## src/rtl/req_scan_locator.sv

```systemverilog
// req_scan_locator: round-robin locator that returns indices of asserted, group-enabled request lines
//   clock, reset      rising-edge clock, asynchronous active-high reset
//   req, grp_en       banked level requests (bit g*WIDTH+b) and per-group enables
//   summary           registered OR of all enabled requests
//   out_valid/ready   located index {group, line} handshake on out_index
//   clr_valid/index   one-cycle clear strobe for the accepted line
//   overrun           sticky flag, a serviced line stayed high past HOLD_CYC
//   REQ_SCAN_SYNC_EN  when defined, req passes a 2-flop synchronizer before req_q
module req_scan_locator #(
   parameter int GROUPS = 8,
   parameter int WIDTH = 32,
   parameter int HOLD_CYC = 15,
   localparam int GW = $clog2(GROUPS),
   localparam int LW = $clog2(WIDTH),
   localparam int IW = GW + LW,
   localparam int N = GROUPS * WIDTH
) (
   input  logic          clock,
   input  logic          reset,
   input  logic [N-1:0]  req,
   input  logic [GROUPS-1:0] grp_en,
   output logic          summary,
   output logic          out_valid,
   output logic [IW-1:0] out_index,
   input  logic          out_ready,
   output logic          clr_valid,
   output logic [IW-1:0] clr_index,
   output logic          overrun
);
   localparam logic [1:0] IDLE = 2'd0, SCAN = 2'd1, PRESENT = 2'd2, HOLD = 2'd3;
   logic [1:0] state;
   logic [N-1:0] req_q, en_mask, pending;
   logic [GW-1:0] grp_ptr, rr_ptr, scan_cnt;
   logic [7:0] hold_cnt;
   logic [WIDTH-1:0] grp_bits;
   logic [LW-1:0] low;
   logic hit;
`ifdef REQ_SCAN_SYNC_EN
   logic [N-1:0] req_s1, req_s2;
   always_ff @(posedge clock or posedge reset)
      if (reset) begin
         req_s1 <= '0;
         req_s2 <= '0;
         req_q <= '0;
      end else begin
         req_s1 <= req;
         req_s2 <= req_s1;
         req_q <= req_s2;
      end
`else
   always_ff @(posedge clock or posedge reset)
      if (reset) req_q <= '0;
      else req_q <= req;
`endif
   for (genvar g = 0; g < GROUPS; g++) assign en_mask[g*WIDTH +: WIDTH] = {WIDTH{grp_en[g]}};
   assign pending = req_q & en_mask;
   assign out_valid = state == PRESENT;
   // Lowest set line of the group under the scan pointer wins.
   always_comb begin
      grp_bits = WIDTH'(pending >> {grp_ptr, {LW{1'b0}}});
      hit = |grp_bits;
      low = '0;
      for (int i = WIDTH - 1; i >= 0; i--) if (grp_bits[i]) low = LW'(i);
   end
   always_ff @(posedge clock or posedge reset)
      if (reset) begin
         state <= IDLE;
         summary <= 1'b0;
         out_index <= '0;
         clr_valid <= 1'b0;
         clr_index <= '0;
         overrun <= 1'b0;
         grp_ptr <= '0;
         rr_ptr <= '0;
         scan_cnt <= '0;
         hold_cnt <= '0;
      end else begin
         summary <= |pending;
         clr_valid <= 1'b0;
         case (state)
            IDLE: if (|pending) begin
               state <= SCAN;
               grp_ptr <= rr_ptr;
               scan_cnt <= '0;
            end
            SCAN: if (hit) begin
               out_index <= {grp_ptr, low};
               state <= PRESENT;
            end else begin
               grp_ptr <= grp_ptr + 1'b1;
               scan_cnt <= scan_cnt + 1'b1;
               if (scan_cnt == GW'(GROUPS - 1)) state <= IDLE;
            end
            PRESENT: if (out_ready) begin
               clr_valid <= 1'b1;
               clr_index <= out_index;
               rr_ptr <= grp_ptr + 1'b1;
               hold_cnt <= '0;
               state <= HOLD;
            end
            HOLD: if (!pending[clr_index]) state <= IDLE;
               else if (hold_cnt == 8'(HOLD_CYC)) begin
                  overrun <= 1'b1;
                  state <= IDLE;
               end else hold_cnt <= hold_cnt + 1'b1;
            default: state <= IDLE;
         endcase
      end
endmodule

```

## config.mk

```make
export PLATFORM = asap7
export DESIGN_NAME = req_scan_locator
export DESIGN_NICKNAME = d
export VERILOG_FILES = /design/src/rtl/req_scan_locator.sv
export SDC_FILE = /design/constraint.sdc
export NUM_CORES = 1
export LEC_CHECK = 0
export BUFFER_PORTS_ARGS = -buffer_cell BUFx2_ASAP7_75t_R
export CAP_MARGIN = 25
export CELL_PAD_IN_SITES_DETAIL_PLACEMENT = 1
export CELL_PAD_IN_SITES_GLOBAL_PLACEMENT = 1
export CORE_MARGIN = 1.5
export CORE_UTILIZATION = 42
export CORNER = BC
export DETAILED_ROUTE_END_ITERATION = 6
export GPL_TIMING_DRIVEN = 0
export HOLD_SLACK_MARGIN = 2.0
export PLACE_DENSITY = 0.86
export SLEW_MARGIN = 5
export SYNTH_ARGS = -nofsm -noshare
export SYNTH_HDL_FRONTEND = slang
export SYNTH_SLANG_ARGS = --single-unit
```

## constraint.sdc

```tcl
# times in ps, capacitances in fF
create_clock -name clock -period 600 [get_ports clock]
set_input_delay 30 -clock clock [delete_from_list [all_inputs] [get_ports clock]]
set_output_delay 30 -clock clock [all_outputs]
set_load 1 [all_outputs]
```

# ---- Yosys cells after proc, flatten, opt, wreduce, memory -nomap -nowiden
# Index checks and enable logic that the tools add are counted.
dict set report word_totals {
  register_bits 294
  output_inout_bits 20
}
dict set report op_classes {
  reduce_logical 11
  muxes 53
  n_shift 1
  bitwise 1
  addsub 3
  n_eq_ne 12
  n_lt_le_gt_ge 1
}
# cell n
set ops {}
lappend ops {{$and 256x256->256} 1}
lappend ops {{$reduce_or 256->1} 1}
lappend ops {{$shr 256x8->32} 1}
lappend ops {{$mux 5} 32}
lappend ops {{$reduce_or 32->1} 1}
lappend ops {{$mux 8} 3}
lappend ops {{$pmux 8 s2} 1}
lappend ops {{$mux 2} 6}
lappend ops {{$mux 3} 4}
lappend ops {{$pmux 3 s2} 2}
lappend ops {{$lt 8x9->1 const B} 1}
lappend ops {{$add 8x1->8 const B} 1}
lappend ops {{$bmux 1 s8} 1}
lappend ops {{$eq 8x4->1 const B} 1}
lappend ops {{$ne 2x2->1 const B} 4}
lappend ops {{$pmux 2 s4} 1}
lappend ops {{$reduce_and 4->1} 2}
lappend ops {{$add 3x1->3 const B} 2}
lappend ops {{$ne 3x3->1 const B} 2}
lappend ops {{$reduce_and 3->1} 2}
lappend ops {{$eq 2x2->1 const B} 2}
lappend ops {{$reduce_and 2->1} 2}
lappend ops {{$reduce_bool 2->1} 2}
lappend ops {{$eq 3x3->1 const B} 1}
lappend ops {{other kinds (4)} 6}

# ---- Longest topological paths before layout
dict set report logic_depth {
  ltp_word 34
  depth_mapped 15
  depth_no_buf 12
}

# ---- Least setup slack after synthesis
# OpenSTA, ideal clock, no wires.
dict set report synth_timing {
  path_kind {register -> register}
  from {register grp_ptr[1]}
  to {register scan_cnt[2]}
  setup_time_ps 15.1
  n_path_buf 3
  arrival_ps 309.8
  path_stages_with_launch 15
  setup_slack_ps 275.1
  required_ps 584.9
  period_less_slack_ps 324.9
  path_cell_list {DFFASRHQNx1 BUFx4f NOR2x2 BUFx6f BUFx4f OA21x2 OR2x2 OA31x2 AND3x1 AND4x2 NAND3x2 NAND2x2 NAND3x2 OR3x1 AOI21x1}
}
dict set report synth_via {
  elab_chain_len 4
}
# item line_no
set synth_rtl {}
lappend synth_rtl {{from (decl)} 33} ;# logic [GW-1:0] grp_ptr, rr_ptr, scan_cnt;
lappend synth_rtl {{from (signal assigned)} 83} ;# grp_ptr <= rr_ptr;
lappend synth_rtl {{from (signal assigned)} 90} ;# grp_ptr <= grp_ptr + 1'b1;
lappend synth_rtl {{$shr 256x8->32} 60} ;# grp_bits = WIDTH'(pending >> {grp_ptr, {LW{1'b0}}});
lappend synth_rtl {{$reduce_or 32->1} 61} ;# hit = |grp_bits;
lappend synth_rtl {{$ne 2x2->1 (no source line)} -}
lappend synth_rtl {{$reduce_and 3->1 (no source line)} -}
lappend synth_rtl {{to (signal assigned)} 91} ;# scan_cnt <= scan_cnt + 1'b1;
lappend synth_rtl {{to (decl)} 33}
# No other way between the ends.
# A chain may end at the register's enable or synchronous reset.

# ---- Final worst setup path
dict set report layout_timing {
  from {register clr_index[2]}
  to {register hold_cnt[7]}
}
dict set report layout_via {
  elab_chain_len 4
}
# item line_no
set layout_rtl {}
lappend layout_rtl {{from (decl)} 27} ;# output logic [IW-1:0] clr_index,
lappend layout_rtl {{from (signal assigned)} 96} ;# clr_index <= out_index;
lappend layout_rtl {{$bmux 1 s8} 101} ;# HOLD: if (!pending[clr_index]) state <= IDLE;
lappend layout_rtl {{$mux 1 (implied by the code)} 101}
lappend layout_rtl {{$ne 2x2->1 (no source line)} -}
lappend layout_rtl {{$reduce_and 4->1 (no source line)} -}
lappend layout_rtl {{to (signal assigned)} 105} ;# end else hold_cnt <= hold_cnt + 1'b1;
lappend layout_rtl {{to (decl)} 34} ;# logic [7:0] hold_cnt;
# No other way between the ends. The select of a mux whose other input is x is not followed.

==> metrics.md <==
| Metric | Value |
|---|---|
| DRT antenna net count | `0` |
| Final Setup Violations | `0` |
| WL/cell | `approximately 4.0 um` |
| Share of cells above drive strength 1 | `58.3%` |
| Clock latency on the worst-skew pair | `about 75 ps` |
| PD cells | `roughly 11000 nW/um^2` |
| Final Skew | `a little under 10 ps` |
| Reg clk slew, reported paths | `31 ps` |
| Critical-path top delay cell | `DFFASRHQNx1` |
| I/O Pins | `287` |
| Starting density of the core | `42.5%` |
| Synth Area per Inst | `0.150 sq um` |
| Worst slew pin tran | `about 120 ps` |
| Main synth FF type | `DFFASRHQNx1` |
| Root buffer cell | `BUFx8` |
| Post-synthesis cell count | `1575` |
| Final Max Slew Viols | `0` |
| TritonCTS clock tree | `built` |
| Final WS setup | `194 ps` |
| Number of CTS-inserted buffers | `16` |
| Fin util | `about 64%` |
| Fmax | `approximately 2.5 GHz` |
| Remaining DRCs | `0` |
| Detailed placer's ending HPWL | `7590 um` |
| Die width | `26.7 um` |
| Yosys top cell area share | `a little under half` |
| Total of max-cap violations | `0` |
| Synth-to-layout area growth | `51.6%` |
| Total setup buffers inserted after CTS | `0` |
| Clk sinks | `294` |
| Slowest stage delay, CP | `61 ps` |
| CP Buf/Inv Count | `4` |
| Startpoint types | `flip-flop` |
| CP required | `655 ps` |
| Dpl ws | `216 ps` |
| Setup TNS | `0 ps` |
| Most common cell after layout, fill and taps aside | `BUFx2` |
| Remaining Overflow, GRT | `0` |
| Drt pass-1 iters | `5` |
| Largest area contributor in the netlist | `DFFASRHQNx1` |
| P_leak | `between 150 and 200 nW` |
| NumNets Final | `3472` |
| CTS H-tree lvls | `1` |
| Total GRT Usage | `18.1%` |
| Via count | `29400` |
| I/O Buffers | `285` |
| Clk buf depth | `3` |
| Overall power | `0.00388 W` |
| Chip Height | `26.7 um` |
| Synthesis Warnings | `1` |
| Filler instances | `4436` |
| Antenna cells | `0` |
| Min Tclk post-route | `406 ps` |
| Core ar. | `557 sq um` |
| Most frequent cells in the layout | `BUFx2 (1381), DFFASRHQNx1 (294), TIEHIx1 (294)` |
| Top cells by area, synth | `DFFASRHQNx1 (47%), OA21x2 (7.1%), OR3x1 (4.5%)` |
| Crit. End Element | `flip-flop` |
| Vias per cell | `8.68` |
| Status | `finished clean` |
| RSZ-0062 raised after global routing | `false` |
| Row count | `87` |
| Die area | `715 sq um` |
| CP max FO | `10` |
| CP delay by family, top | `simple AND/OR/NAND/NOR gates` |
| Largest net degree at the start of global routing | `62` |
| Final period util | `67.6%` |
| Final Hold Fails | `0` |
| Synthesis-stage register bit count | `between 200 and 300` |
| First-pass GRT wire length | `15100 um` |
| Gpl congestion | `0.734` |
| Asr flop ratio synth | `100%` |
| Min-Delay Path Class | `input port to flip-flop` |
| Cell area after synthesis | `between 200 and 250 sq um` |
| Vias in the first global route | `22200` |
| Critical path class | `flip-flop to flip-flop` |
| Crit path DAT | `approximately 460 ps` |
| DR iter-0 viols | `1231` |
| Worst VDD drop | `4.43 mV` |
| Relative slew slack | `61.7%` |
| Sequential-to-total area share from yosys stat | `47.1%` |
| Post-synthesis cell type count | `46` |
| Post-Route WL | `between 10000 and 15000 um` |
| CP cell instances | `INVx1 -> BUFx2 -> BUFx2 -> OA211x2 -> OR3x1 -> AND3x1 -> NOR3x1 -> OR5x1 -> AND3x1 -> BUFx3 -> OR5x1 -> OAI21x1` |
cell usage after synthesis, types with 3 or more instances:
master	count
INVx1	63
OA21x2	165
AO33x2	16
AOI211x1	5
NAND3x1	3
OR4x1	29
OA31x2	3
NAND2x1	105
OAI21x1	83
OAI22x1	7
OA22x2	4
NOR3x1	4
AO221x1	47
OR2x2	93
OR3x1	121
AND4x1	53
BUFx4f	12
OR5x1	10
AO21x1	87
AND2x2	44
AOI21x1	9
AND3x1	78
DFFASRHQNx1	294
OA211x2	68
BUFx6f	12
AND5x1	10
AO32x1	6
OA222x2	3
BUFx2	65
INVx2	7
BUFx3	21
NOR2x1	30
area by class of cell:
type,instances,area [sq um],share of cell area (%)
Clock buffer,23,6.09,1.70
Clock inverter,5,0.700,0.195
Inverter,73,3.43,0.955
Timing Repair Buffer,1319,97.4,27.1
Tie cell,294,12.9,3.58
Tap cell,174,5.07,1.41
Sequential cell,294,111,31.1
Multi-Input combinational cell,1096,112,31.2
Buffer,111,9.99,2.78
worst register-to-register path, stage by stage (launching register included):
cell and delay [ps]:
DFFASRHQNx1 61, INVx1 46, BUFx2 39, BUFx2 36
OA211x2 37, OR3x1 15, AND3x1 22, NOR3x1 17
OR5x1 42, AND3x1 15, BUFx3 18, OR5x1 36
OAI21x1 7
per-stage QoR:
| step | instance area [sq um] | hold slack, ps | std cells |
|---|---|---|---|
| detailed placement | 277 | 31.1 | 2332 |
| global route | 359 | 3.36 | 3389 |
| finish | 359 | 0.880 | 3389 |
| global placement | 275 | 31.1 | 2327 |
| floorplan | 250 | 20.0 | 1868 |
| CTS | 318 | -40.5 | 2834 |
final timing paths:
| kind | startpoint | to | slack [ps] | cells past startpoint |
|---|---|---|---|---|
| worst max-delay path | clr_index[2] | hold_cnt[7] | 194 | 12 |
| worst min-delay path | req[29] | req_q[29] | 0.9 | 5 |
| worst max register to register | clr_index[2] | hold_cnt[7] | 194 | 12 |
| worst min register to register | rr_ptr[1] | rr_ptr[1] | 40 | 1 |
| max in group asynchronous | reset | req_q[101] | 412 | 8 |
| min in group asynchronous | reset | req_q[191] | 6 | 5 |
registers in the layout, indices dropped and copies added (netlist names):
signal / cells
state: 2
overrun: 1
clr_index: 8
clr_valid: 1
hold_cnt: 8
req_q: 256
grp_ptr: 3
rr_ptr: 3
out_index: 8
scan_cnt: 3
summary: 1
per-layer routing:
layer / track usage (%) / vias to the layer above / routed length (um)
M5: 9.38 / 233 / 1690
M2: 34.2 / 14300 / 2980
M6: 0.0610 / 26 / 146
M7: 0.0788 / - / 19
M1: - / 8719 / -
M3: 36.3 / 4598 / 5970
M4: 9.36 / 1581 / 2660
logic make-up after synthesis:
family	share of synthesized area, %
buffers and inverters	5.65
XOR/XNOR	0.0677
other	0.0185
AND/OR/NAND/NOR	22.8
flip-flops	47.1
AO/OA/AOI/OAI	24.4
power by group:
part | total (W) | internal (W) | switching [W]
sequential | 0.000761 | 0.000674 | 0.0000863
combinational | 0.00254 | 0.00116 | 0.00138
clock | 0.000581 | 0.000291 | 0.000289
timing repair:
item	in CTS	in global routing
hold buffers	474	555
resized for setup	0	0
endpoints found under the hold margin	296	296
endpoints found under the setup margin	0	0
Note: power is estimated with default switching activity, not from simulation.
